**config.mk**
```make
export PLATFORM = asap7
export DESIGN_NAME = serial_add_ctrl
export DESIGN_NICKNAME = d
export VERILOG_FILES = /design/src/rtl/serial_add_ctrl.sv
export SDC_FILE = /design/constraint.sdc
export NUM_CORES = 1
export LEC_CHECK = 0
export BUFFER_PORTS_ARGS = -buffer_cell BUFx4_ASAP7_75t_R
export CORE_UTILIZATION = 55
export CORNER = BC
export CTS_CLUSTER_SIZE = 20
export DETAILED_ROUTE_END_ITERATION = 12
export GPL_TIMING_DRIVEN = 0
export PLACE_DENSITY = 0.75
export SLEW_MARGIN = 20
export SYNTH_ARGS = -nofsm -noshare
export SYNTH_HDL_FRONTEND = slang
export SYNTH_SLANG_ARGS = --single-unit
export TNS_END_PERCENT = 1
```
**constraint.sdc**
```tcl
# times in ps, capacitances in fF
create_clock -name clk -period 300 [get_ports clk]
set_input_delay 30 -clock clk [delete_from_list [all_inputs] [get_ports clk]]
set_output_delay 30 -clock clk [all_outputs]
set_load 2 [all_outputs]
```
**src/rtl/serial_add_ctrl.sv**
```systemverilog
// Bit-serial adder sequencer: one NAND-only full-add cell time-shared LSB first over WIDTH bits.
// Optional subtract mode is enabled by defining SERADD_SUB_EN (adds the 'sub' input port).
module serial_add_ctrl #(
  parameter int unsigned WIDTH = 8
) (
  input  logic             clk,
  input  logic             rst_n,
  input  logic             start,
  input  logic [WIDTH-1:0] a,
  input  logic [WIDTH-1:0] b,
`ifdef SERADD_SUB_EN
  input  logic             sub,
`endif
  input  logic             cin,
  output logic [WIDTH-1:0] sum,
  output logic             cout,
  output logic             busy,
  output logic             done
);

  localparam int unsigned CNT_W = $clog2(WIDTH + 1);

  typedef enum logic [1:0] {StIdle, StRun, StDone} state_e;

  state_e             state_q;
  logic [WIDTH-1:0]   a_sh_q, b_sh_q, res_sh_q;
  logic [CNT_W-1:0]   cnt_q;
  logic               carry_q;
  logic               b_in, n1, n2, n3, s1, m1, m2, m3, s_bit, c_next;

`ifdef SERADD_SUB_EN
  logic sub_q;
  logic x1, x2, x3;
  // NAND XOR: sub_q=1 inverts the B bit, sub_q=0 passes it through.
  nand u_x1 (x1, b_sh_q[0], sub_q);
  nand u_x2 (x2, b_sh_q[0], x1);
  nand u_x3 (x3, sub_q, x1);
  nand u_x4 (b_in, x2, x3);
`else
  assign b_in = b_sh_q[0];
`endif

  // First half adder: s1 = a ^ b, n1 = ~(a & b).
  nand u_n1 (n1, a_sh_q[0], b_in);
  nand u_n2 (n2, a_sh_q[0], n1);
  nand u_n3 (n3, b_in, n1);
  nand u_n4 (s1, n2, n3);
  // Second half adder: s_bit = s1 ^ c, m1 = ~(s1 & c).
  nand u_m1 (m1, s1, carry_q);
  nand u_m2 (m2, s1, m1);
  nand u_m3 (m3, carry_q, m1);
  nand u_m4 (s_bit, m2, m3);
  // OR of the two half-adder carries, taken from their inverted forms.
  nand u_co (c_next, n1, m1);

  always_ff @(posedge clk or negedge rst_n) begin
    if (!rst_n) begin
      state_q  <= StIdle;
      a_sh_q   <= '0;
      b_sh_q   <= '0;
      res_sh_q <= '0;
      cnt_q    <= '0;
      carry_q  <= 1'b0;
`ifdef SERADD_SUB_EN
      sub_q    <= 1'b0;
`endif
      sum      <= '0;
      cout     <= 1'b0;
      busy     <= 1'b0;
      done     <= 1'b0;
    end else begin
      unique case (state_q)
        StIdle: begin
          if (start) begin
            a_sh_q <= a;
            b_sh_q <= b;
            cnt_q  <= '0;
            busy   <= 1'b1;
`ifdef SERADD_SUB_EN
            sub_q   <= sub;
            carry_q <= sub | cin & ~sub;
`else
            carry_q <= cin;
`endif
            state_q <= StRun;
          end
        end
        StRun: begin
          a_sh_q   <= {1'b0, a_sh_q[WIDTH-1:1]};
          b_sh_q   <= {1'b0, b_sh_q[WIDTH-1:1]};
          res_sh_q <= {s_bit, res_sh_q[WIDTH-1:1]};
          carry_q  <= c_next;
          cnt_q    <= cnt_q + 1'b1;
          if (cnt_q == CNT_W'(WIDTH - 1)) begin
            sum     <= {s_bit, res_sh_q[WIDTH-1:1]};
            cout    <= c_next;
            busy    <= 1'b0;
            done    <= 1'b1;
            state_q <= StDone;
          end
        end
        StDone: begin
          done    <= 1'b0;
          state_q <= StIdle;
        end
        default: state_q <= StIdle;
      endcase
    end
  end

endmodule

```
==> results of run 1 <==
-- sequential cells by signal, summed over array words and instances (netlist names) --
signal,flops
a_sh_q,8
b_sh_q,8
busy,1
carry_q,1
cnt_q,4
cout,1
done,1
res_sh_q,7
state_q,2
sum,8
-- worst max path at each step --
stage | start | to | slack (ps) | cells past startpoint
final | state_q[1]$_DFFE_PN0P_ | sum[1]$_DFFE_PN0P_ | 112 | 6
after global routing | state_q[1]$_DFFE_PN0P_ | sum[6]$_DFFE_PN0P_ | 108 | 6
after CTS | state_q[1]$_DFFE_PN0P_ | sum[1]$_DFFE_PN0P_ | 114 | 6
after detailed placement | state_q[1]$_DFFE_PN0P_ | sum[1]$_DFFE_PN0P_ | 119 | 6
after global placement | state_q[1]$_DFFE_PN0P_ | sum[7]$_DFFE_PN0P_ | 120 | 6
after floorplan | state_q[1]$_DFFE_PN0P_ | sum[7]$_DFFE_PN0P_ | 130 | 6
-- cell usage after synthesis (all sizes together) (3+ instances only) --
master	instances	share of area (%)
AND2	12	3.6
AND3	8	2.4
AO21	6	1.8
AO22	5	2.2
AOI21	31	12
BUF	12	3.7
DFFASRHQN	41	53
INV	38	5.7
NAND2	3	0.89
OA21	3	1.0
OA211	15	6.0
OR3	17	5.1
-- layer usage --
metal / vias up / share of wire (%) / GRT usage, %
M1: 764 / - / -
M2: 1107 / 38 / 16.3
M3: 124 / 49 / 14.2
M4: 24 / 8.4 / 2.25
M5: 0 / 4.8 / 2.99
M6: 0 / 0 / 0
M7: - / 0 / 0
-- what timing repair did --
item                                    CTS  global route
hold endpoints to repair                  2             0
hold buffers                              1             0
endpoints found under the setup margin    0             0
gates resized for setup                   0             0
-- per-stage QoR --
step	hold WS (ps)	instances	total power (W)
2_1_floorplan	13.1	237	0.000935
6_report	7.60	328	0.00115
3_3_place_gp	38.1	319	0.00104
3_5_place_dp	38.5	319	0.00105
4_1_cts	10.8	328	0.00115
5_1_grt	8.81	328	0.00119
-- placed cells by master, fill, tap and decap left out, drive strengths merged --
cell type / netlist / final
AND2: 12 / 12
OR4: 1 / 1
TIEHI: 1 / 41
BUF: 12 / 50
AOI21: 31 / 31
OR3: 17 / 17
NAND2: 3 / 3
AO22: 5 / 5
AO32: 1 / 1
FA: 1 / 1
OA21: 3 / 3
OAI22: 1 / 1
AO21: 6 / 6
OA211: 15 / 15
DFFASRHQN: 41 / 41
NOR2: 1 / 1
INV: 38 / 39
AND3: 8 / 8
-- power by group --
part	internal [W]	switching, W
sequential	0.000352	0.0000811
combinational	0.000318	0.000288
clock	0.0000436	0.0000669
total	0.000713	0.000436
-- logic make-up after synthesis --
| group | count (synthesis) | share of synthesized area (%) |
|---|---|---|
| AND/OR/NAND/NOR | 42 | 12.6 |
| adder cells (fa/ha/maj) | 1 | 0.696 |
| buffers and inverters | 50 | 9.34 |
| other | 1 | 0.149 |
| flip-flops | 41 | 53.0 |
| AO/OA/AOI/OAI | 62 | 24.3 |
-- cell type report --
type,instances,area share [%]
Buffer,12,2.96
Clock buffer,7,1.68
Clock inverter,1,0.200
Inverter,38,4.56
Multi-Input combinational cell,105,30.2
Sequential cell,41,42.7
Tap cell,52,4.16
Tie cell,41,4.92
Timing Repair Buffer,31,8.61
==> flow_summary.toml, run 1 <==
[status]
run_status = "complete, no violations"

[synthesis]
synth-seq-cells = 41
post_synth_num_cell_types = 20
post_synth_inst_count = 197
netlist_area_before_placement_um2 = 29.3
ys_async_sr_fraction_pct = 100
synth-warning-count = 1
synth-seq-area-share_pct = 53.0
synth_area_per_cell_um2 = 0.149
postSynth.topFlopCell = "DFFASRHQNx1"

[drt]
route.m3.wl_um = 245
drt-wirelength-per-cell_um = 1.53
remaining_drc_errors = 0
ant_nets = 0
routed_wl_um = 501
wl_m2_um = 188
avgViaCountPerCell = 6.16
m4RoutedLength_um = 42
drt_first_pass_iters = 3
initialDrtViolationCount = 76
num_vias = 2019

[cells_and_area]
syn2layout_area_growth_pct = 24.2
final_nets = 296
area_of_combinational_cells_with_multiple_inputs_um2 = 11.0
utilization_pct = 71.7
final-seq-area_um2 = 15.5
fillerInstances = 280
finalInstanceArea_um2 = 36.4
num_antenna_cells = 0
drive_above_1_share_pct = 29.3

[sta]
timing_max_transition_violations_final = 0
post-route-worst-setup-slack_ps = 112
setup_repair_after_global_routing_missed_its_margin = "no"
timing.max_slew.rel_slack_pct = 73.9
layout_min_cycle_time_ps = 188
fin_worst_skew_ps = 3.67
setup_viol = 0
period_share_pct = 62.6
hold_violations = 0
tightest_slew_ps = 83.6
fin_setup_tns_ps = 0
clock.fmax_mhz = 5320

[floorplan]
floorplan.die.height_um = 9.30
design.die.area_um2 = 86.5
floorplan.initialDensity_pct = 57.7
floorplan_row_count = 26
design.portCount = 31
floorplan.core_area_um2 = 50.8
die_width_um = 9.30

[power]
cellLeakagePower_nw = 17.0
cellPowerDensity_mw_per_mm2 = 31600
vdd_ir_drop_max_uv = 5750

[place]
port-buffer-count = 30
place.detailed.hpwl_um = 357
total_cell_area_at_the_placement_stage_um2 = 35.7
gp_routability_congestion = 0.538
dp_worst_setup_slack_ps = 119

[global_routing]
via_count_of_the_first_global_routing_pass = 1893
grt_first_pass_wirelength_um = 825
globalRouteTotalUtil_pct = 7.29
grt_start_max_net_pins = 42
overflow = 0

[run]
cap_viol_max_count = 0

[setup_path]
critical-path-max-stage-delay_ps = 58
critPathMaxFanout = 10
timing.rr.start = "state_q[1]$_DFFE_PN0P_"
critical_path.n_buffers_inverters = 3
worst-setup-path-type = "register to register"
critPathSlowestCell = "DFFASRHQNx1"
timing.critical_path.max_delay_family = "flip-flops"
regToRegSetupSlack_ps = 112
crit_required_ps = 327
path_cells = "INVx1 -> BUFx3 -> OR4x1 -> BUFx6f -> AND2x2 -> AOI21x1"
critical_path.startpoint_type = "register"
worstSetupEndpointType = "register"
critical_path_arrival_ps = 215
timing.reg2reg.worst_path_depth = 6
critical_path.reg2reg.endpoint = "sum[1]$_DFFE_PN0P_"

[min_path]
class_of_the_worst_hold_path = "input port to asynchronous set/reset pin"

[clocking]
clockRootBuffer = "BUFx2"
clkLatencyLatePin_ps = 40
ctsHtreeMaxLevel = 2
tritoncts = "built"
tritoncts.num_buffers = 5
clock-sinks = 41
clockBufferDepth = 2
post-cts-setup-buffer-count = 0
path_clk_slew_ps = 28
(Power assumes the default switching activity.)
==> run 2: changes to the inputs <==
--- a/config.mk
+++ b/config.mk
@@ -6,12 +6,12 @@
 export NUM_CORES = 1
 export LEC_CHECK = 0
 export BUFFER_PORTS_ARGS = -buffer_cell BUFx4_ASAP7_75t_R
-export CORE_UTILIZATION = 55
+export CORE_UTILIZATION = 52
 export CORNER = BC
 export CTS_CLUSTER_SIZE = 20
 export DETAILED_ROUTE_END_ITERATION = 12
 export GPL_TIMING_DRIVEN = 0
-export PLACE_DENSITY = 0.75
+export PLACE_DENSITY = 0.74
 export SLEW_MARGIN = 20
 export SYNTH_ARGS = -nofsm -noshare
 export SYNTH_HDL_FRONTEND = slang
==> constraint.sdc (replaced) <==
# times in ps, capacitances in fF
create_clock -name clk -period 160 [get_ports clk]
set_input_delay 16 -clock clk [delete_from_list [all_inputs] [get_ports clk]]
set_output_delay 16 -clock clk [all_outputs]
set_load 2 [all_outputs]
==> flow_summary.toml, run 2 (synthesis gave the netlist of run 1 again) <==
[clocking]
tritoncts.num_buffers = 5
clkLatencyLatePin_ps = 39
ctsHtreeMaxLevel = 2
tritoncts = "built"
path_clk_slew_ps = 27
clockBufferDepth = 2
clock-sinks = 41
clockRootBuffer = "BUFx2"

[cells_and_area]
final_nets = 305
largest_registers = "a_sh_q x8, b_sh_q x8, sum x8"
most-common-layout-cells = "DFFASRHQNx1, TIEHIx1, INVx1, AOI21x1, BUFx4"
drive_above_1_share_pct = 31.9
finalInstanceArea_um2 = 37.7
syn2layout_area_growth_pct = 28.4
fillerInstances = 303
num_antenna_cells = 0

[drt]
drt_first_pass_iters = 2
routed_wl_um = 524
avgViaCountPerCell = 6.19
initialDrtViolationCount = 51
ant_nets = 0
num_vias = 2099
drt-wirelength-per-cell_um = 1.55
remaining_drc_errors = 0

[global_routing]
overflow = 0
globalRouteTotalUtil_pct = 7.62
via_count_of_the_first_global_routing_pass = 2032
grt_first_pass_wirelength_um = 869
grt_start_max_net_pins = 32

[floorplan]
design.die.area_um2 = 90.4
die_width_um = 9.51
floorplan.core_area_um2 = 54.3
design.portCount = 31
floorplan_row_count = 27
floorplan.initialDensity_pct = 54.0
floorplan.die.height_um = 9.51

[sta]
clock.fmax_mhz = 6090
timing.max_slew.rel_slack_pct = 77.1
fin_worst_skew_ps = 3.78
post-route-worst-setup-slack_ps = -4.29
hold_violations = 0
layout_min_cycle_time_ps = 164
setup_viol = 10
setup_repair_after_global_routing_missed_its_margin = "yes"
tightest_slew_ps = 73.4
period_share_pct = 103
timing_max_transition_violations_final = 0

[setup_path]
worst-setup-path-type = "register to register"
launch_point_of_the_critical_path = "cnt_q[2]$_DFFE_PN0P_"
timing.rr.start = "cnt_q[2]$_DFFE_PN0P_"
critical_path_arrival_ps = 191
critical_path.reg2reg.endpoint = "sum[0]$_DFFE_PN0P_"
worstSetupEndpointType = "register"
crit_required_ps = 187
timing.critical_path.to = "sum[0]$_DFFE_PN0P_"
regToRegSetupSlack_ps = -4
timing.reg2reg.worst_path_depth = 5
critical_path.startpoint_type = "register"
critPathMaxFanout = 10

[min_path]
class_of_the_worst_hold_path = "input port to register"

[place]
dp_worst_setup_slack_ps = -18.0
gp_routability_congestion = 0.544
total_cell_area_at_the_placement_stage_um2 = 35.7
place.detailed.hpwl_um = 364
port-buffer-count = 30

[power]
cellLeakagePower_nw = 18.4
vdd_ir_drop_max_uv = 11900
cellPowerDensity_mw_per_mm2 = 59200

[status]
violations = "negative setup slack"
run_status = "finished with violations"

[run]
cap_viol_max_count = 0
[run 2: changes by cell type in the layout (fill, tap and decap cells not counted), sizes merged]
| cell | delta |
|---|---|
| BUF | +9 |
[run 2: where the power goes]
group | leakage [nW] | switching [W] | internal [W]
sequential | 4.82 | 0.000138 | 0.000660
combinational | 13.1 | 0.000573 | 0.000656
clock | 0.462 | 0.000123 | 0.0000817
[run 2: per-stage QoR]
stage	util [%]	std cells	total power, W	hold slack [ps]	setup TNS, ps
finish	69.4	339	0.00223	4.99	-31.5
global route	69.4	339	0.00231	3.51	-92.3
CTS	68.8	339	0.00221	4.63	-30.7
detailed placement	65.8	321	0.00196	31.6	-341
global placement	65.8	321	0.00195	31.9	-333
floorplan	-	237	0.00175	-0.903	-115
[run 2: critical path, cell delays in order (launching register included)]
cell and delay [ps]:
DFFASRHQNx1 47, OR3x1 27, OR4x1 34, BUFx6f 19, AND2x2 16, AOI21x1 8
[run 2: area by class of cell]
type | count | area, µm² | area share (%)
Multi-Input combinational cell | 105 | 11.0 | 29.2
Clock inverter | 1 | 0.0729 | 0.193
Tap cell | 54 | 1.57 | 4.18
Clock buffer | 7 | 0.612 | 1.63
Timing Repair Buffer | 40 | 3.88 | 10.3
Buffer | 12 | 1.52 | 4.02
Sequential cell | 41 | 15.5 | 41.3
Tie cell | 41 | 1.79 | 4.76
Inverter | 38 | 1.68 | 4.45
[run 2: how the worst min path moves through the flow]
| stage | startpoint | to | slack, ps | cells after the start |
|---|---|---|---|---|
| 4_1_cts | a[7] | a_sh_q[7]$_DFFE_PN0P_ | 5 | 3 |
| 3_3_place_gp | rst_n | sum[3]$_DFFE_PN0P_ | 32 | 1 |
| 2_1_floorplan | rst_n | a_sh_q[0]$_DFFE_PN0P_ | -0.9 | 0 |
| 3_5_place_dp | rst_n | res_sh_q[4]$_DFFE_PN0P_ | 32 | 1 |
| 6_report | a[7] | a_sh_q[7]$_DFFE_PN0P_ | 5 | 3 |
| 5_1_grt | a[7] | a_sh_q[7]$_DFFE_PN0P_ | 4 | 3 |
[run 2: repair_timing]
item | 4_1_cts | 5_1_grt
endpoints found under the hold margin | 42 | 0
hold buffers | 4 | 0
setup endpoints to repair | 25 | 22
resized for setup | 6 | 8
pin swaps | 2 | 1
setup buffers | 6 | 0
[run 2: metal layers]
layer	vias to the layer above	GRT usage, %	wire (µm)
M1	782	-	-
M2	1190	15.6	187
M3	98	16.2	272
M4	29	2.53	40
M5	0	2.78	23
M6	0	0	0
M7	-	0	0
==> run 3: changes to the inputs <==
--- a/config.mk
+++ b/config.mk
@@ -6,12 +6,13 @@
 export NUM_CORES = 1
 export LEC_CHECK = 0
 export BUFFER_PORTS_ARGS = -buffer_cell BUFx4_ASAP7_75t_R
-export CORE_UTILIZATION = 52
+export CORE_UTILIZATION = 55
 export CORNER = BC
 export CTS_CLUSTER_SIZE = 20
 export DETAILED_ROUTE_END_ITERATION = 12
+export GPL_ROUTABILITY_DRIVEN = 0
 export GPL_TIMING_DRIVEN = 0
-export PLACE_DENSITY = 0.74
+export PLACE_DENSITY = 0.87
 export SLEW_MARGIN = 20
 export SYNTH_ARGS = -nofsm -noshare
 export SYNTH_HDL_FRONTEND = slang
==> constraint.sdc (replaced) <==
# times in ps, capacitances in fF
create_clock -name clk -period 200 [get_ports clk]
set_input_delay 20 -clock clk [delete_from_list [all_inputs] [get_ports clk]]
set_output_delay 20 -clock clk [all_outputs]
set_load 2 [all_outputs]
==> flow_summary.toml, run 3 (synthesis gave the netlist of run 1 again) <==
[cells_and_area]
most-common-layout-cells = "DFFASRHQNx1, TIEHIx1, INVx1, AOI21x1, BUFx4"
final_nets = 296
stdcell_count = 327
num_antenna_cells = 0
syn2layout_area_growth_pct = 23.9
drive_above_1_share_pct = 29.1
largest_registers = "a_sh_q x8, b_sh_q x8, sum x8"

[sta]
clock.fmax_mhz = 5450
tightest_slew_ps = 76.9
setup_repair_after_global_routing_missed_its_margin = "no"
fin_worst_skew_ps = 3.96
period_share_pct = 91.8
timing_max_transition_violations_final = 0
hold_violations = 0
layout_min_cycle_time_ps = 184
setup_viol = 0
post-route-worst-setup-slack_ps = 16.5
timing.max_slew.rel_slack_pct = 76.0
fin_setup_tns_ps = 0

[clocking]
clock-sinks = 41
clockRootBuffer = "BUFx2"
post_cts_resize_count = 0
cts_hold_repair.buffers = 1
tritoncts.num_buffers = 5
ctsHtreeMaxLevel = 2
path_clk_slew_ps = 24
post-cts-setup-buffer-count = 0
clockBufferDepth = 2
tritoncts = "built"
clkLatencyLatePin_ps = 39

[floorplan]
design.die.area_um2 = 86.5
floorplan.core_area_um2 = 50.8
floorplan.initialDensity_pct = 57.7
floorplan.die.height_um = 9.30
floorplan_row_count = 26
design.portCount = 31
die_width_um = 9.30

[setup_path]
timing.critical_path.max_delay_family = "flip-flops"
timing.rr.start = "state_q[1]$_DFFE_PN0P_"
worstSetupEndpointType = "register"
crit_required_ps = 225
timing.critical_path.depth = 6
worst-setup-path-type = "register to register"
critical-path-max-stage-delay_ps = 57
timing.reg2reg.worst_path_depth = 6
critical_path.n_buffers_inverters = 3
launch_point_of_the_critical_path = "state_q[1]$_DFFE_PN0P_"
critical_path.startpoint_type = "register"
critPathSlowestCell = "DFFASRHQNx1"
critical_path.reg2reg.endpoint = "cout$_DFFE_PN0P_"
regToRegSetupSlack_ps = 16
path_cells = "INVx1 -> BUFx3 -> OR4x1 -> BUFx6f -> AND2x2 -> AOI21x1"
critical_path_arrival_ps = 209
timing.critical_path.to = "cout$_DFFE_PN0P_"
critPathMaxFanout = 10

[global_routing]
grt_first_pass_wirelength_um = 839
via_count_of_the_first_global_routing_pass = 1900
grt_start_max_net_pins = 42
globalRouteTotalUtil_pct = 7.48
overflow = 0

[power]
seq_power_share_pct = 37.9
cellPowerDensity_mw_per_mm2 = 47100
fin_total_pwr_w = 0.00171
internal_power_w = 0.00107
clockPowerShare_pct = 9.1
sw_frac_of_total_pct = 37.7
cellLeakagePower_nw = 16.9
net-switching-power_w = 0.000646
comb_power_share_pct = 53.1
vdd_ir_drop_max_uv = 9300

[drt]
ant_nets = 0
drt-wirelength-per-cell_um = 1.51
m4RoutedLength_um = 48
remaining_drc_errors = 0
drt_first_pass_iters = 3
wl_m2_um = 171
route.m3.wl_um = 249
routed_wl_um = 495
highest_layer = "M5"
num_vias = 2000
initialDrtViolationCount = 44
avgViaCountPerCell = 6.12

[status]
run_status = "complete, no violations"

[min_path]
class_of_the_worst_hold_path = "input port to asynchronous set/reset pin"

[place]
place.detailed.hpwl_um = 358
dp_worst_setup_slack_ps = 19.9
dp.cells = 319
port-buffer-count = 30

[run]
cap_viol_max_count = 0
run 3: power by group through the flow:
stage	Sequential, W	Clock, W	Combinational (W)
6_report	0.000649	0.000155	0.000909
5_1_grt	0.000659	0.000165	0.000952
4_1_cts	0.000650	0.000158	0.000910
3_5_place_dp	0.000660	0	0.000907
3_3_place_gp	0.000656	0	0.000895
2_1_floorplan	0.000646	0	0.000756
run 3: worst min path at each step:
stage               start                      end  cells after the start
floorplan           rst_n    a_sh_q[0]$_DFFE_PN0P_                      0
global placement    rst_n  res_sh_q[4]$_DFFE_PN0P_                      1
detailed placement  rst_n       sum[3]$_DFFE_PN0P_                      1
CTS                 start         busy$_DFFE_PN0P_                      2
global route        start         busy$_DFFE_PN0P_                      2
finish              rst_n       sum[3]$_DFFE_PN0P_                      2
run 3: cell type report:
class,count,area [µm²]
Sequential cell,41,15.5
Tap cell,52,1.52
Tie cell,41,1.79
Multi-Input combinational cell,105,11.0
Clock buffer,7,0.612
Timing Repair Buffer,31,3.13
Inverter,38,1.66
Buffer,12,1.08
Fill cell,282,14.4
run 3: metal layers:
| layer | vias to the layer above | global-route usage, % |
|---|---|---|
| M1 | 763 | - |
| M2 | 1079 | 16.7 |
| M3 | 134 | 14.6 |
| M4 | 24 | 2.53 |
| M5 | 0 | 2.84 |
| M6 | 0 | 0 |
| M7 | - | 0 |
run 3: per-stage QoR:
stage               area (µm²)  hold WS (ps)  utilization (%)
CTS                       36.3          1.94             71.6
global route              36.3          1.14             71.6
floorplan                 31.1          3.10                -
detailed placement        35.7          35.5             70.2
global placement          35.7          35.8             70.2
finish                    36.3          1.89             71.6
